`config.mk`:
```
export PLATFORM = ihp-sg13g2
export DESIGN_NAME = display_timing_gen
export DESIGN_NICKNAME = d
export VERILOG_FILES = /design/src/rtl/display_timing_pkg.sv /design/src/rtl/timing_axis.sv /design/src/rtl/display_timing_gen.sv
export SDC_FILE = /design/constraint.sdc
export NUM_CORES = 1
export LEC_CHECK = 0
export BUFFER_PORTS_ARGS = -buffer_cell sg13g2_buf_2
export CAP_MARGIN = 0
export CORE_MARGIN = 20
export CORE_UTILIZATION = 40
export CTS_BUF_LIST = sg13g2_buf_16
export DETAILED_ROUTE_END_ITERATION = 10
export SLEW_MARGIN = 20
export SYNTH_ARGS = -nofsm -noshare
export SYNTH_HDL_FRONTEND = slang
export SYNTH_SLANG_ARGS = --single-unit
```
`constraint.sdc`:
```
create_clock -name pix_clk -period 12.8 [get_ports pix_clk]
set_clock_uncertainty 0.05 [all_clocks]
set_input_delay 1.28 -clock pix_clk [delete_from_list [all_inputs] [get_ports pix_clk]]
set_output_delay 1.28 -clock pix_clk [all_outputs]
set_load 0.1 [all_outputs]
```
`src/rtl/display_timing_pkg.sv`:
```
// Shared timing types, reset-time defaults and helpers for display_timing_gen.
package display_timing_pkg;

    // Storage width of one timing field and of sums of up to four such fields.
    localparam int TIM_W = 16;
    localparam int SUM_W = TIM_W + 2;

    localparam int DEF_H_ACTIVE = 640;
    localparam int DEF_H_FP     = 16;
    localparam int DEF_H_SYNC   = 96;
    localparam int DEF_H_BP     = 48;

    localparam int DEF_V_ACTIVE = 480;
    localparam int DEF_V_FP     = 10;
    localparam int DEF_V_SYNC   = 2;
    localparam int DEF_V_BP     = 33;

    localparam bit POL_LOW  = 1'b0;
    localparam bit POL_HIGH = 1'b1;

    typedef struct packed {
        logic [TIM_W-1:0] active;
        logic [TIM_W-1:0] fp;
        logic [TIM_W-1:0] sync;
        logic [TIM_W-1:0] bp;
    } timing_t;

    function automatic logic [SUM_W-1:0] timing_total(input timing_t t);
        return SUM_W'(t.active) + SUM_W'(t.fp) + SUM_W'(t.sync) + SUM_W'(t.bp);
    endfunction

    // A period of exactly 2^cordw still fits, since positions only reach total-1.
    function automatic logic timing_ok(input timing_t t, input int cordw);
        return (t.active != '0) && (t.sync != '0) &&
               (timing_total(t) <= (SUM_W'(1) << cordw));
    endfunction

endpackage

```
`src/rtl/timing_axis.sv`:
```
// One display axis: a wrapping position counter plus the active/sync decode
// of the position it is about to load.
module timing_axis
    import display_timing_pkg::*;
#(
    parameter int               CORDW    = 10,
    parameter logic [CORDW-1:0] INIT_POS = '0
) (
    input  logic             clk,
    input  logic             rst_n,
    input  logic             adv,
    input  logic [SUM_W-1:0] last,
    input  logic [SUM_W-1:0] act_len,
    input  logic [SUM_W-1:0] sync_beg,
    input  logic [SUM_W-1:0] sync_end,
    output logic [CORDW-1:0] pos,
    output logic             at_end,
    output logic             act_nxt,
    output logic             sync_nxt
);

    logic [CORDW-1:0] pos_nxt;
    logic [SUM_W-1:0] nxt_w;

    // last refers to the running period; the window bounds refer to the
    // timing that will own pos_nxt, which differs only on a timing switch.
    always_comb begin
        at_end  = (SUM_W'(pos) == last);
        pos_nxt = pos;
        if (adv) begin
            pos_nxt = at_end ? '0 : pos + CORDW'(1);
        end
        nxt_w    = SUM_W'(pos_nxt);
        act_nxt  = (nxt_w < act_len);
        sync_nxt = (nxt_w >= sync_beg) && (nxt_w < sync_end);
    end

    always_ff @(posedge clk or negedge rst_n) begin
        if (!rst_n) begin
            pos <= INIT_POS;
        end else begin
            pos <= pos_nxt;
        end
    end

endmodule

```
`src/rtl/display_timing_gen.sv`:
```
// Display timing generator: pixel/line counters, de/sync decode, frame strobes
// and a shadowed timing configuration that switches only between frames.
module display_timing_gen
    import display_timing_pkg::*;
#(
    parameter int CORDW    = 10,
    parameter int H_ACTIVE = DEF_H_ACTIVE,
    parameter int H_FP     = DEF_H_FP,
    parameter int H_SYNC   = DEF_H_SYNC,
    parameter int H_BP     = DEF_H_BP,
    parameter int V_ACTIVE = DEF_V_ACTIVE,
    parameter int V_FP     = DEF_V_FP,
    parameter int V_SYNC   = DEF_V_SYNC,
    parameter int V_BP     = DEF_V_BP,
    parameter bit H_POL    = POL_LOW,
    parameter bit V_POL    = POL_LOW
) (
    input  logic             pix_clk,
    input  logic             rst_pix_n,
    input  logic             en,
    input  logic [CORDW-1:0] cfg_h_active,
    input  logic [CORDW-1:0] cfg_h_fp,
    input  logic [CORDW-1:0] cfg_h_sync,
    input  logic [CORDW-1:0] cfg_h_bp,
    input  logic [CORDW-1:0] cfg_v_active,
    input  logic [CORDW-1:0] cfg_v_fp,
    input  logic [CORDW-1:0] cfg_v_sync,
    input  logic [CORDW-1:0] cfg_v_bp,
    input  logic             cfg_valid,
    output logic             cfg_ready,
    output logic             cfg_err,
    output logic [CORDW-1:0] sx,
    output logic [CORDW-1:0] sy,
    output logic             de,
    output logic             hsync,
    output logic             vsync,
    output logic             line_start,
    output logic             frame_start,
    output logic [15:0]      frame_cnt
);

    localparam timing_t DEF_H = '{active: TIM_W'(H_ACTIVE), fp: TIM_W'(H_FP),
                                  sync: TIM_W'(H_SYNC), bp: TIM_W'(H_BP)};
    localparam timing_t DEF_V = '{active: TIM_W'(V_ACTIVE), fp: TIM_W'(V_FP),
                                  sync: TIM_W'(V_SYNC), bp: TIM_W'(V_BP)};
    localparam logic [CORDW-1:0] H_INIT = CORDW'(H_ACTIVE + H_FP + H_SYNC + H_BP - 1);
    localparam logic [CORDW-1:0] V_INIT = CORDW'(V_ACTIVE + V_FP + V_SYNC + V_BP - 1);

    timing_t          cur_h, cur_v, pend_h, pend_v, req_h, req_v;
    logic             h_end, v_end, h_act, v_act, h_sync, v_sync;
    logic             frame_end, apply, xfer, req_ok;
    logic [TIM_W-1:0] h_n_act, h_n_fp, h_n_sync, v_n_act, v_n_fp, v_n_sync;
    logic [SUM_W-1:0] h_last, h_sb, h_se, v_last, v_sb, v_se;

    always_comb begin
        req_h.active = TIM_W'(cfg_h_active);
        req_h.fp     = TIM_W'(cfg_h_fp);
        req_h.sync   = TIM_W'(cfg_h_sync);
        req_h.bp     = TIM_W'(cfg_h_bp);
        req_v.active = TIM_W'(cfg_v_active);
        req_v.fp     = TIM_W'(cfg_v_fp);
        req_v.sync   = TIM_W'(cfg_v_sync);
        req_v.bp     = TIM_W'(cfg_v_bp);
        req_ok = timing_ok(req_h, CORDW) && timing_ok(req_v, CORDW);
        xfer   = cfg_valid && cfg_ready;

        // A pending set exists exactly while cfg_ready is low.
        frame_end = en && h_end && v_end;
        apply     = frame_end && !cfg_ready;

        // Decode windows follow the timing that will own the next position.
        h_n_act  = apply ? pend_h.active : cur_h.active;
        h_n_fp   = apply ? pend_h.fp     : cur_h.fp;
        h_n_sync = apply ? pend_h.sync   : cur_h.sync;
        v_n_act  = apply ? pend_v.active : cur_v.active;
        v_n_fp   = apply ? pend_v.fp     : cur_v.fp;
        v_n_sync = apply ? pend_v.sync   : cur_v.sync;

        h_last = timing_total(cur_h) - SUM_W'(1);
        h_sb   = SUM_W'(h_n_act) + SUM_W'(h_n_fp);
        h_se   = h_sb + SUM_W'(h_n_sync);
        v_last = timing_total(cur_v) - SUM_W'(1);
        v_sb   = SUM_W'(v_n_act) + SUM_W'(v_n_fp);
        v_se   = v_sb + SUM_W'(v_n_sync);
    end

    timing_axis #(.CORDW(CORDW), .INIT_POS(H_INIT)) u_h_axis (
        .clk      (pix_clk),
        .rst_n    (rst_pix_n),
        .adv      (en),
        .last     (h_last),
        .act_len  (SUM_W'(h_n_act)),
        .sync_beg (h_sb),
        .sync_end (h_se),
        .pos      (sx),
        .at_end   (h_end),
        .act_nxt  (h_act),
        .sync_nxt (h_sync)
    );

    timing_axis #(.CORDW(CORDW), .INIT_POS(V_INIT)) u_v_axis (
        .clk      (pix_clk),
        .rst_n    (rst_pix_n),
        .adv      (en && h_end),
        .last     (v_last),
        .act_len  (SUM_W'(v_n_act)),
        .sync_beg (v_sb),
        .sync_end (v_se),
        .pos      (sy),
        .at_end   (v_end),
        .act_nxt  (v_act),
        .sync_nxt (v_sync)
    );

    always_ff @(posedge pix_clk or negedge rst_pix_n) begin
        if (!rst_pix_n) begin
            cur_h       <= DEF_H;
            cur_v       <= DEF_V;
            pend_h      <= '0;
            pend_v      <= '0;
            cfg_ready   <= 1'b1;
            cfg_err     <= 1'b0;
            de          <= 1'b0;
            hsync       <= ~H_POL;
            vsync       <= ~V_POL;
            line_start  <= 1'b0;
            frame_start <= 1'b0;
            frame_cnt   <= '0;
        end else begin
            cfg_err <= xfer && !req_ok;
            if (xfer && req_ok) begin
                pend_h    <= req_h;
                pend_v    <= req_v;
                cfg_ready <= 1'b0;
            end else if (apply) begin
                cur_h     <= pend_h;
                cur_v     <= pend_v;
                cfg_ready <= 1'b1;
            end
            line_start  <= en && h_end;
            frame_start <= frame_end;
            if (frame_end) begin
                frame_cnt <= frame_cnt + 16'd1;
            end
            if (en) begin
                de    <= h_act && v_act;
                hsync <= h_sync ? H_POL : ~H_POL;
                vsync <= v_sync ? V_POL : ~V_POL;
            end
        end
    end

endmodule

```
`ihp-sg13g2_excerpts/config.mk`:
```
# From ihp-sg13g2/config.mk (excerpt)
# The design's config.mk overrides what is set with ?=.
export DONT_USE_CELLS += \
sg13g2_lgcp_1 \
sg13g2_sighold \
sg13g2_slgcp_1 \
sg13g2_dfrbp_2
export CORE_MARGIN ?= 17.5
export PLACE_DENSITY ?= 0.65
export MIN_ROUTING_LAYER    ?= Metal2
export MAX_ROUTING_LAYER    ?= Metal5
```
`ihp-sg13g2_excerpts/tech.lef`:
```
# From ihp-sg13g2/lef/sg13g2_tech.lef (excerpt)
LAYER Metal2
  TYPE ROUTING ;
  DIRECTION VERTICAL ;
  PITCH 0.48 ;
  WIDTH 0.20 ;
END Metal2
LAYER Metal3
  TYPE ROUTING ;
  DIRECTION HORIZONTAL ;
  PITCH 0.42 ;
  WIDTH 0.20 ;
END Metal3
LAYER Metal4
  TYPE ROUTING ;
  DIRECTION VERTICAL ;
  PITCH 0.48 ;
  WIDTH 0.20 ;
END Metal4
LAYER Metal5
  TYPE ROUTING ;
  DIRECTION HORIZONTAL ;
  PITCH 0.42 ;
  WIDTH 0.20 ;
END Metal5
# From ihp-sg13g2/lef/sg13g2_stdcell.lef (excerpt)
SITE CoreSite
  CLASS CORE ;
  SIZE 0.48 BY 3.78 ;
END CoreSite
```
`ihp-sg13g2_excerpts/setRC.tcl`:
```
# From ihp-sg13g2/setRC.tcl (excerpt)
# kohm/um and pF/um, for estimates until the routed wires are extracted.
set_layer_rc -layer Metal2 -resistance 2.53519E-03 -capacitance 1.69121E-04
set_layer_rc -layer Metal3 -resistance 1.54329E-03 -capacitance 1.82832E-04
set_layer_rc -layer Metal4 -resistance 6.31424E-04 -capacitance 1.66454E-04
set_layer_rc -layer Metal5 -resistance 6.84051E-04 -capacitance 8.57431E-05
set_wire_rc -signal -resistance 2.07259E-03 -capacitance 1.73072E-04
set_wire_rc -clock -resistance 2.48603E-03 -capacitance 1.44812E-04
```
`ihp-sg13g2_excerpts/cells.lib`:
```
/* Parts of the Liberty data used for synthesis and timing (excerpt, values as in the source). It
   holds, for a selection of cell families, the type with the most total area after synthesis. Some
   cells of the worst setup path after layout are included. Delay tables are given for some arcs of
   that path. The other tables are samples, cut to their first index points. Everything else is left
   out. */
/* ihp-sg13g2/lib/sg13g2_stdcell_typ_1p20V_25C.lib */
library (sg13g2_stdcell_typ_1p20V_25C) {
  delay_model : table_lookup;
  capacitive_load_unit (1,pf);
  leakage_power_unit : "1pW";
  time_unit : "1ns";
  voltage_unit : "1V";
  nom_temperature : 25;
  nom_voltage : 1.2;
  operating_conditions (sg13g2_stdcell_typ_1p20V_25C) {
    process : 1;
    temperature : 25;
    voltage : 1.2;
  }
  power_lut_template (POWER_7x7ds1) {
    variable_1 : input_transition_time;
    variable_2 : total_output_net_capacitance;
  }
  lu_table_template (TIMING_DELAY_7x7ds1) {
    variable_1 : input_net_transition;
    variable_2 : total_output_net_capacitance;
  }
  power_lut_template (passive_POWER_7x1ds1) {
    variable_1 : input_transition_time;
  }
  cell (sg13g2_dfrbpq_1) {
    area : 48.9888;
    cell_leakage_power : 510.516;
    pin (Q) {
      direction : "output";
      function : "IQ";
      max_capacitance : 0.3;
    }
    pin (CLK) {
      direction : "input";
      capacitance : 0.00276968;
      rise_capacitance : 0.00296935;
      fall_capacitance : 0.00253673;
      internal_power () {
        rise_power (passive_POWER_7x1ds1) {
          index_1 ("0.0186, 0.0966");
          values ( \
            "0.0110468, 0.0106605" \
          );
        }
      }
    }
    pin (D) {
      direction : "input";
      capacitance : 0.00141962;
      rise_capacitance : 0.00140953;
      fall_capacitance : 0.00142972;
    }
    pin (RESET_B) {
      direction : "input";
      capacitance : 0.00508666;
      rise_capacitance : 0.00509659;
      fall_capacitance : 0.00507838;
    }
    ff (IQ,IQN) {
      clear : "RESET_B'";
      clocked_on : "CLK";
      next_state : "D";
    }
  }
  cell (sg13g2_mux2_1) {
    area : 18.144;
    cell_leakage_power : 246.339;
    pin (X) {
      direction : "output";
      function : "(!S*A0)+(S*A1)";
      max_capacitance : 0.3;
    }
    pin (A0) {
      direction : "input";
      capacitance : 0.00278055;
      rise_capacitance : 0.00282301;
      fall_capacitance : 0.00273808;
    }
    pin (A1) {
      direction : "input";
      capacitance : 0.00288461;
      rise_capacitance : 0.0029269;
      fall_capacitance : 0.00284232;
    }
    pin (S) {
      direction : "input";
      capacitance : 0.00505031;
      rise_capacitance : 0.00509659;
      fall_capacitance : 0.00500403;
    }
  }
  cell (sg13g2_o21ai_1) {
    area : 9.072;
    pin (Y) {
      direction : "output";
      function : "!((A1+A2)*B1)";
      max_capacitance : 0.3;
      timing () {
        related_pin : "A2";
        timing_sense : negative_unate;
        timing_type : combinational;
        cell_rise (TIMING_DELAY_7x7ds1) {
          index_1 ("0.0186, 0.0966, 0.174, 0.3294, 0.6408, 1.263, 2.5074");
          index_2 ("0.001, 0.0234, 0.039, 0.0648, 0.108, 0.18, 0.3");
          values ( \
            "0.0584838, 0.216364, 0.323736, 0.501108, 0.797254, 1.29094, 2.11355", \
            "0.0878974, 0.251992, 0.359716, 0.537206, 0.834034, 1.32767, 2.1505", \
            "0.108542, 0.286795, 0.394957, 0.572486, 0.869307, 1.3633, 2.186", \
            "0.138326, 0.351492, 0.466028, 0.646014, 0.942668, 1.43697, 2.25916", \
            "0.182284, 0.454787, 0.590403, 0.787454, 1.09313, 1.58775, 2.4096", \
            "0.246029, 0.602823, 0.773941, 1.01491, 1.36082, 1.8818, 2.7062", \
            "0.341258, 0.812032, 1.03885, 1.34698, 1.78162, 2.39048, 3.28783" \
          );
        }
      }
    }
    pin (A1) {
      direction : "input";
      capacitance : 0.00337155;
      rise_capacitance : 0.00346418;
      fall_capacitance : 0.00327892;
    }
    pin (A2) {
      direction : "input";
      capacitance : 0.0033406;
      rise_capacitance : 0.00352754;
      fall_capacitance : 0.00315366;
    }
    pin (B1) {
      direction : "input";
      capacitance : 0.00320963;
      rise_capacitance : 0.00329962;
      fall_capacitance : 0.00311964;
    }
  }
  cell (sg13g2_xnor2_1) {
    area : 14.5152;
    cell_leakage_power : 194.767;
    pin (Y) {
      direction : "output";
      function : "!(A^B)";
      max_capacitance : 0.3;
      timing () {
        related_pin : "B";
        timing_sense : non_unate;
        timing_type : combinational;
        cell_rise (TIMING_DELAY_7x7ds1) {
          index_1 ("0.0186, 0.0966, 0.174, 0.3294, 0.6408, 1.263, 2.5074");
          index_2 ("0.001, 0.0234, 0.039, 0.0648, 0.108, 0.18, 0.3");
          values ( \
            "0.04714, 0.18021, 0.270233, 0.418857, 0.667403, 1.08137, 1.77114", \
            "0.0754391, 0.216223, 0.306536, 0.455278, 0.70431, 1.11826, 1.80917", \
            "0.0931871, 0.250497, 0.341779, 0.490536, 0.739384, 1.15429, 1.84316", \
            "0.117208, 0.310498, 0.410206, 0.56315, 0.812356, 1.22616, 1.91621", \
            "0.149833, 0.402467, 0.524303, 0.697577, 0.959387, 1.37655, 2.06584", \
            "0.191337, 0.52849, 0.685582, 0.903255, 1.20989, 1.66133, 2.36013", \
            "0.243792, 0.692733, 0.905899, 1.19166, 1.58563, 2.13011, 2.91259" \
          );
        }
      }
      internal_power () {
        related_pin : "B";
        rise_power (POWER_7x7ds1) {
          index_1 ("0.0186, 0.0966, 0.174");
          index_2 ("0.001, 0.0234, 0.039");
          values ( \
            "0.00795466, 0.0079216, 0.00774113", \
            "0.00761747, 0.00777512, 0.00773681", \
            "0.00762305, 0.00778906, 0.00773407" \
          );
        }
      }
    }
    pin (A) {
      direction : "input";
      capacitance : 0.00562179;
      rise_capacitance : 0.00565498;
      fall_capacitance : 0.0055886;
    }
    pin (B) {
      direction : "input";
      capacitance : 0.00508831;
      rise_capacitance : 0.00510961;
      fall_capacitance : 0.00506701;
    }
  }
}
```
After elaboration in Yosys (flattened, before gate mapping)
Cells that the tools add are included.
{"block": "classes", "n_addsub": 21, "n_lt_le_gt_ge": 8, "eq_ne": 2, "mux": 14, "bitwise_logic": 1, "reduce_logical": 22}
{"operator": "2-to-1 mux 10 bit", "n": 10}
{"operator": "adder 11 x 10 -> 12 bit", "n": 6}
{"operator": "adder 10 x 10 -> 11 bit", "n": 6}
{"operator": "adder 12 x 10 -> 13 bit", "n": 4}
{"operator": "nonzero test 10 bit", "n": 4}
{"operator": "equality test 10 x 18 -> 1 bit", "n": 2}
{"operator": "subtractor 13 x 1 -> 14 bit, second input constant", "n": 2}
{"operator": "<= comparator 13 x 11 -> 1 bit, second input constant", "n": 2}
{"operator": "< comparator 10 x 12 -> 1 bit", "n": 2}
{"operator": "greater-or-equal comparator 10 x 11 -> 1 bit", "n": 2}
{"operator": "adder 10 x 1 -> 10 bit, second input constant", "n": 2}
{"operator": "< comparator 10 bit", "n": 2}
{"operator": "adder 16 x 1 -> 16 bit, second input constant", "n": 1}
{"operator": "logical AND 1 bit", "n": 14}
{"operator": "2-to-1 mux 1 bit", "n": 4}
{"operator": "logical NOT 1 bit", "n": 2}
{"operator": "AND reduction 2 bit", "n": 1}
{"operator": "nonzero test 2 bit", "n": 1}
{"operator": "inverter 1 bit", "n": 1}
{"block": "word_totals", "reg_bits": 203, "input_bits": 84, "output_inout_bits": 43, "word_cells": 94}

Logic depth before layout (Yosys ltp)
{"block": "logic_depth", "ltp_word": 14, "depth_mapped": 34, "mapped_depth_nobuf": 24}

Hierarchy
A second synthesis with hierarchy kept.
{"block": "unflattened", "cells_unflattened": 2489, "area_unflattened_um2": 33930.9}
{"mod": "display_timing_gen", "instances": 1, "cells_each": 2017, "area_per_inst_um2": 28368.6, "seq_area_each_um2": 8965.0}
{"mod": "timing_axis at u_v_axis", "instances": 1, "cells_each": 242, "area_per_inst_um2": 2855.5, "seq_area_each_um2": 489.9}
{"mod": "timing_axis at u_h_axis", "instances": 1, "cells_each": 230, "area_per_inst_um2": 2706.8, "seq_area_each_um2": 489.9}

Worst setup path before layout
OpenSTA, ideal clock, no wires.
{"block": "synth_path", "kind": "input to register", "from": "input port cfg_h_sync[1]", "to": "register pend_h[25] (netlist bit)", "setup_time_ns": 0.122, "arrival_ns": 4.424, "required_time_ns": 12.628, "path_slack_ns": 8.204, "path_stages": 31, "n_path_buf": 8, "cell_sequence": "buf_1 -> xnor2_1 -> xnor2_1 -> xor2_1 -> mux2_1 -> a22oi_1 -> nor3_1 -> o21ai_1 -> a21oi_1 -> nor2_1 -> buf_1 -> o21ai_1 -> a221oi_1 -> buf_1 -> nor2_1 -> nor2_1 -> nor3_1 -> a221oi_1 -> buf_1 -> and2_1 -> buf_1 -> a221oi_1 -> a21oi_1 -> o21ai_1 -> a21oi_1 -> o21ai_1 -> nand2b_1 -> buf_1 -> buf_2 -> buf_2 -> mux2_1"}
{"block": "synth_between", "elab_chain_len": 6, "elab_cells_between_ends": 8, "classes_between": "add/sub: 2; order compare: 1; reduce/logical: 5"}
{"item": "from (decl)", "line_no": "display_timing_gen.sv:23", "source": "input logic [CORDW-1:0] cfg_h_sync,"}
{"item": "adder 11 x 10 -> 12 bit", "line_no": "display_timing_pkg.sv:29", "source": "return SUM_W'(t.active) + SUM_W'(t.fp) + SUM_W'(t.sync) + SUM_W'(t.bp);"}
{"item": "adder 12 x 10 -> 13 bit", "line_no": "display_timing_pkg.sv:29"}
{"item": "<= comparator 13 x 11 -> 1 bit", "line_no": "display_timing_pkg.sv:35", "source": "(timing_total(t) <= (SUM_W'(1) << cordw));"}
{"item": "logical AND 1 bit (*)", "line_no": "display_timing_pkg.sv:34", "source": "return (t.active != '0) && (t.sync != '0) &&"}
{"item": "logical AND 1 bit (*)", "line_no": "display_timing_gen.sv:64", "source": "req_ok = timing_ok(req_h, CORDW) && timing_ok(req_v, CORDW);"}
{"item": "logical AND 1 bit (*)", "line_no": "display_timing_gen.sv:131", "source": "if (xfer && req_ok) begin"}
{"item": "to (signal assigned)", "line_no": "display_timing_gen.sv:132", "source": "pend_h <= req_h;"}
{"item": "to (decl)", "line_no": "display_timing_gen.sv:49", "source": "timing_t cur_h, cur_v, pend_h, pend_v, req_h, req_v;"}
Every way passes the cells marked *; elsewhere a longest branch is shown, timed or not.
A chain may end at the register's enable or synchronous reset.

Worst setup path in the final report
{"block": "layout_path", "from": "input port cfg_h_fp[1]", "to": "register pend_h[41] (netlist bit)"}
{"block": "layout_between", "elab_chain_len": 7}
{"item": "from (decl)", "line_no": "display_timing_gen.sv:22", "source": "input logic [CORDW-1:0] cfg_h_fp,"}
{"item": "adder 10 x 10 -> 11 bit", "line_no": "display_timing_pkg.sv:29"}
{"item": "adder 11 x 10 -> 12 bit", "line_no": "display_timing_pkg.sv:29"}
{"item": "adder 12 x 10 -> 13 bit", "line_no": "display_timing_pkg.sv:29"}
{"item": "<= comparator 13 x 11 -> 1 bit", "line_no": "display_timing_pkg.sv:35"}
{"item": "logical AND 1 bit", "line_no": "display_timing_pkg.sv:34"}
{"item": "logical AND 1 bit", "line_no": "display_timing_gen.sv:64"}
{"item": "logical AND 1 bit", "line_no": "display_timing_gen.sv:131"}
Every way passes these cells.

The excerpt's cells in the synthesized netlist
{"cell_type": "dfrbpq_1", "n": 203, "total_area_um2": 9944.7}
{"cell_type": "xnor2_1", "n": 209, "total_area_um2": 3033.7}
{"cell_type": "mux2_1", "n": 143, "total_area_um2": 2594.6}
{"cell_type": "o21ai_1", "n": 175, "total_area_um2": 1587.6}
{"cell_type": "other types (31)", "n": 1764, "total_area_um2": 16549.4}
{"cell_type": "all cells", "n": 2494, "total_area_um2": 33710.0}

Worst setup path after layout, arc by arc
Loads are pin plus wire capacitance. Wire resistance can move a delay away from a plain table lookup.
{"block": "layout_path_start", "kind": "input to register", "port_arrival_ns": 1.2800}
{"cell_type": "buf_2", "arc": "A to X", "edge_in_out": "rise to rise", "wire_delay_in_ns": 0.0000, "in_slew_ns": 0.0001, "output_load_pF": 0.0198, "cell_delay_ns": 0.0758}
{"cell_type": "xnor2_1", "arc": "A to Y", "edge_in_out": "rise to rise", "wire_delay_in_ns": 0.0003, "in_slew_ns": 0.0496, "output_load_pF": 0.0057, "cell_delay_ns": 0.0997}
{"cell_type": "xnor2_1", "arc": "B to Y", "edge_in_out": "rise to rise", "wire_delay_in_ns": 0.0000, "in_slew_ns": 0.0796, "output_load_pF": 0.0148, "cell_delay_ns": 0.1550}
{"cell_type": "xor2_1", "arc": "B to X", "edge_in_out": "rise to rise", "wire_delay_in_ns": 0.0002, "in_slew_ns": 0.1511, "output_load_pF": 0.0174, "cell_delay_ns": 0.2171}
{"cell_type": "mux2_1", "arc": "S to X", "edge_in_out": "rise to fall", "wire_delay_in_ns": 0.0002, "in_slew_ns": 0.1678, "output_load_pF": 0.0046, "cell_delay_ns": 0.2022}
{"cell_type": "a22oi_1", "arc": "A2 to Y", "edge_in_out": "fall to rise", "wire_delay_in_ns": 0.0000, "in_slew_ns": 0.0395, "output_load_pF": 0.0138, "cell_delay_ns": 0.1448}
{"cell_type": "nor3_1", "arc": "B to Y", "edge_in_out": "rise to fall", "wire_delay_in_ns": 0.0002, "in_slew_ns": 0.1524, "output_load_pF": 0.0089, "cell_delay_ns": 0.0957}
{"cell_type": "o21ai_1", "arc": "A2 to Y", "edge_in_out": "fall to rise", "wire_delay_in_ns": 0.0001, "in_slew_ns": 0.0834, "output_load_pF": 0.0046, "cell_delay_ns": 0.1090}
{"cell_type": "a21oi_1", "arc": "A2 to Y", "edge_in_out": "rise to fall", "wire_delay_in_ns": 0.0000, "in_slew_ns": 0.0915, "output_load_pF": 0.0051, "cell_delay_ns": 0.0892}
{"cell_type": "nor2_1", "arc": "A to Y", "edge_in_out": "fall to rise", "wire_delay_in_ns": 0.0000, "in_slew_ns": 0.0552, "output_load_pF": 0.0119, "cell_delay_ns": 0.1182}
{"cell_type": "buf_1", "arc": "A to X", "edge_in_out": "rise to rise", "wire_delay_in_ns": 0.0002, "in_slew_ns": 0.1150, "output_load_pF": 0.0347, "cell_delay_ns": 0.1859}
{"cell_type": "nor3_1", "arc": "B to Y", "edge_in_out": "rise to fall", "wire_delay_in_ns": 0.0002, "in_slew_ns": 0.1472, "output_load_pF": 0.0036, "cell_delay_ns": 0.0753}
{"cell_type": "(+4 left out)"}
{"cell_type": "a221oi_1", "arc": "C1 to Y", "edge_in_out": "fall to rise", "wire_delay_in_ns": 0.0001, "in_slew_ns": 0.0677, "output_load_pF": 0.0309, "cell_delay_ns": 0.3027}
{"cell_type": "xor2_1", "arc": "B to X", "edge_in_out": "rise to fall", "wire_delay_in_ns": 0.0010, "in_slew_ns": 0.4370, "output_load_pF": 0.0088, "cell_delay_ns": 0.1862}
{"cell_type": "a221oi_1", "arc": "B1 to Y", "edge_in_out": "fall to rise", "wire_delay_in_ns": 0.0001, "in_slew_ns": 0.1339, "output_load_pF": 0.0047, "cell_delay_ns": 0.1658}
{"cell_type": "a21oi_1", "arc": "A2 to Y", "edge_in_out": "rise to fall", "wire_delay_in_ns": 0.0000, "in_slew_ns": 0.1278, "output_load_pF": 0.0038, "cell_delay_ns": 0.0934}
{"cell_type": "o21ai_1", "arc": "A2 to Y", "edge_in_out": "fall to rise", "wire_delay_in_ns": 0.0000, "in_slew_ns": 0.0656, "output_load_pF": 0.0045, "cell_delay_ns": 0.1014}
{"cell_type": "a21oi_1", "arc": "B1 to Y", "edge_in_out": "rise to fall", "wire_delay_in_ns": 0.0000, "in_slew_ns": 0.0848, "output_load_pF": 0.0051, "cell_delay_ns": 0.0540}
{"cell_type": "o21ai_1", "arc": "A2 to Y", "edge_in_out": "fall to rise", "wire_delay_in_ns": 0.0000, "in_slew_ns": 0.0639, "output_load_pF": 0.0124, "cell_delay_ns": 0.1579}
{"cell_type": "nand2b_1", "arc": "A_N to Y", "edge_in_out": "rise to rise", "wire_delay_in_ns": 0.0003, "in_slew_ns": 0.1552, "output_load_pF": 0.0484, "cell_delay_ns": 0.2371}
{"cell_type": "buf_1", "arc": "A to X", "edge_in_out": "rise to rise", "wire_delay_in_ns": 0.0003, "in_slew_ns": 0.2065, "output_load_pF": 0.0474, "cell_delay_ns": 0.2442}
{"cell_type": "buf_1", "arc": "A to X", "edge_in_out": "rise to rise", "wire_delay_in_ns": 0.0006, "in_slew_ns": 0.1984, "output_load_pF": 0.0502, "cell_delay_ns": 0.2502}
{"cell_type": "buf_1", "arc": "A to X", "edge_in_out": "rise to rise", "wire_delay_in_ns": 0.0007, "in_slew_ns": 0.2095, "output_load_pF": 0.0497, "cell_delay_ns": 0.2510}
{"cell_type": "mux2_1", "arc": "S to X", "edge_in_out": "rise to fall", "wire_delay_in_ns": 0.0008, "in_slew_ns": 0.2076, "output_load_pF": 0.0031, "cell_delay_ns": 0.2060}
{"block": "layout_capture", "arrival_ns": 5.7512, "required_time_ns": 12.8830, "path_slack_ns": 7.1318}

==> summary.md <==
| Metric | Value |
|---|---|
| CTS resizes | 0 |
| Root buffer cell | buf_16 |
| Power share of the clock group | 0.330 |
| Most used cell, CP | buf_1 |
| Post-layout min period | 5.67 ns |
| Least-Margin Pin Slew | 0.537 ns |
| Switch Pwr | 407 uW |
| Post-Synthesis Cells | 2,494 |
| Port Buf Inserts | 126 |
| Clock-pin slew on the worst setup and hold paths | 0.02 ns |
| Core area | 0.0833 mm2 |
| Inserted Clock Buffers | 31 |
| Hold_buf cts | 0 |
| Die height | 330 um |
| Die footprint | 0.109 mm2 |
| Max-Cap Viols | 0 |
| Maximum VDD drop | 2020 uV |
| First-pass GRT wire length | 108 mm |
| WL final | 71.1 mm |
| Final Instance Area | 0.0341 mm2 |
| CP Buf/Inv Count | 5 |
| Via Count | 16,565 |
| RSZ-0062 raised after global routing | no |
| Synth unique cells | 35 |
| Combinational Power Share | 0.171 |
| DRC viols | 0 |
| CP Class | in2reg |
| FP Rows | 76 |
| Placed cell areas | 0.0325 mm2 |
| Reg power frac | 0.499 |
| GP Congestion | 0.494 |
| Syn_area_per_cell | 13.5 um2 |
| Power per cell area | 52.0 mW/mm2 |
| Register area share after synthesis | 0.295 |
| Slew headroom | 0.786 |
| Tapcell Cnt | 0 |
| Layout fillers | 5,243 |
| Largest net degree at the start of global routing | 9 |
| Placement Setup Slack | 6.96 ns |
| Vias per Instance | 6.90 |
| Ant. Diodes | 0 |
| Finished Core Util | 0.409 |
| Max incr delay on CP | 0.30 ns |
| Final setup viols | 0 |
| Worst skew pair latency | 0.26 ns |
| DRT iter0 DRCs | 968 |
| Hold Crit Class | reg2reg |
| Synthesis Warnings | 1 |
| Fraction of layout cells with a size suffix above 1 | 0.0787 |
| Vias in the first global route | 15,903 |
| Syn Nets | 2,578 |
| CP startpoint kind | input port |
| Tot GR Track Use | 0.0829 |
| Final ANT Viol Nets | 0 |
| IO Pins | 127 |
| Max frequency | 176 MHz |
| Crit path DAT | 5.75 ns |
| Synthesis-to-layout area growth | 1.11% |
| Clock sink count | 203 |
| Tot Pwr | 1770 uW |
| Endpoint type of the worst setup path | flip-flop |
| #FFs+latches synth | 203 |
| Sw frac | 0.230 |
| Global route total overflow | 0 |
| Antenna violations before repair | 0 |
| Outcome | finished clean |
| Slowest-stage cell, CP | a221oi_1 |
| Clock tree buffer depth | 3 |
| Post CTS Setup Buffer Count | 0 |
| Endpoints failing hold | 0 |
| Static Leak | 3.23 uW |
| Max-fanout violation count | 0 |
| Final nets | 2,485 |
| Initial Util | 0.405 |
| CTS tree | done |
| Routed length per instance | 29.6 um |
| Metal3 WL | 30.9 mm |
| DRT Pass-1 Iters | 5 |
| Synthesized area | 0.0337 mm2 |
| Final Max Tran Viols | 0 |
| DR WL Metal4 | 3.44 mm |
| Peak fanout along the critical path | 8 |
| Fin Setup TNS | 0 ns |
| Cell-internal power | 1360 uW |
| Final period util | 0.443 |
| CP top delay family | compound AO/OA/AOI/OAI gates |
| DP Wirelength | 58.6 mm |
| Die X | 330 um |
| Critical Path RT | 12.88 ns |
| Wl on Metal2 | 36.8 mm |
| PnR worst setup slack | 7.13 ns |
| H-tree depth | 2 |
## path summary, 6_finish.rpt
path	startpoint	to	slack, ns	cells after the start
max	cfg_h_fp[1]	pend_h[41]	7.13	28
min	pend_v[0]	cur_v[0]	0.22	1
max reg2reg	cur_h[17]	hsync	7.13	27
min reg2reg	pend_v[0]	cur_v[0]	0.22	1
max in group asynchronous	rst_pix_n	u_v_axis.pos[4]	10.22	6
min in group asynchronous	rst_pix_n	vsync	1.22	1
## kinds of logic (layout without fill, tap and decap cells)
kind of cell	after synthesis	count (layout)	share of synthesized area
muxes	143	143	0.0770
AOI/OAI and AO/OA	524	524	0.160
buffers and inverters	446	354	0.105
and+or+nand+nor	882	882	0.235
DFF	203	203	0.295
xor gates and xnor gates	296	296	0.127
## cell usage after synthesis, drive strengths merged
cell / n / area [um2]
nand3: 91 / 826
a21oi: 185 / 1710
and3: 22 / 279
or3: 20 / 254
nand4: 47 / 512
xnor2: 209 / 3030
dfrbpq: 203 / 9940
nor4: 27 / 359
nor3: 68 / 646
and2: 70 / 635
xor2: 87 / 1260
and4: 16 / 232
nand3b: 15 / 191
inv: 100 / 544
o21ai: 175 / 1590
a221oi: 56 / 813
a21o: 66 / 838
or4: 12 / 174
nand2b: 39 / 359
or2: 47 / 426
nand2: 169 / 1250
nor2: 220 / 1620
buf: 346 / 2990
mux2: 143 / 2590
a22oi: 42 / 456
nor2b: 19 / 172
## registers in the layout, summed over array words and instances, names as in the netlist, 10 cells and up
name and count:
u_v_axis.pos 10, pend_v 40, cur_v 40, u_h_axis.pos 10, pend_h 40, cur_h 40, frame_cnt 16
## per-layer routing
layer	GRT usage	vias up	part of all wire
Metal5	0	-	0
Metal3	0.130	521	0.43
Metal2	0.204	7701	0.52
Metal1	-	8343	-
Metal4	0.00552	0	0.048
## through the flow
| step | instances | hold slack [ns] |
|---|---|---|
| detailed placement | 2368 | 0.219 |
| finish | 2402 | 0.217 |
| floorplan | 2494 | 0.197 |
| global placement | 2368 | 0.215 |
| global route | 2402 | 0.231 |
| CTS | 2402 | 0.223 |
## final cells by class
cell class	count	area [um2]	share of cell area
inverter	100	544	0.0160
clock buffer	34	1540	0.0452
sequential	203	9940	0.292
multi-input combinational	1845	20200	0.593
timing repair buffer	220	1830	0.0536
## power groups by stage
stage	Clock [uW]	Combinational [uW]	Sequential [uW]
3_3_place_gp	0	292	892
4_1_cts	587	303	885
6_report	585	303	884
3_5_place_dp	0	301	892
2_1_floorplan	0	219	897
5_1_grt	610	333	886
## cell usage in the layout (no fill, tap or decap)
master | netlist | routed
nor2_1 | 214 | 214
xnor2_1 | 209 | 209
dfrbpq_1 | 203 | 203
a21oi_1 | 180 | 180
o21ai_1 | 175 | 175
nand2_1 | 162 | 162
mux2_1 | 143 | 143
buf_2 | 63 | 126
inv_1 | 100 | 100
buf_1 | 251 | 94
nand3_1 | 91 | 91
xor2_1 | 87 | 87
and2_1 | 70 | 70
a21o_1 | 66 | 66
nor3_1 | 64 | 64
a221oi_1 | 56 | 56
nand4_1 | 47 | 47
or2_1 | 47 | 47
a22oi_1 | 42 | 42
nand2b_1 | 38 | 38
buf_16 | 0 | 34
and3_1 | 22 | 22
nor4_1 | 21 | 21
or3_1 | 20 | 20
nor2b_1 | 19 | 19
and4_1 | 16 | 16
nand3b_1 | 15 | 15
or4_1 | 12 | 12
nand2_2 | 7 | 7
nor2_2 | 6 | 6
nor4_2 | 6 | 6
a21oi_2 | 5 | 5
nor3_2 | 4 | 4
nand2b_2 | 1 | 1
Note: power is estimated with default switching activity, not from simulation.
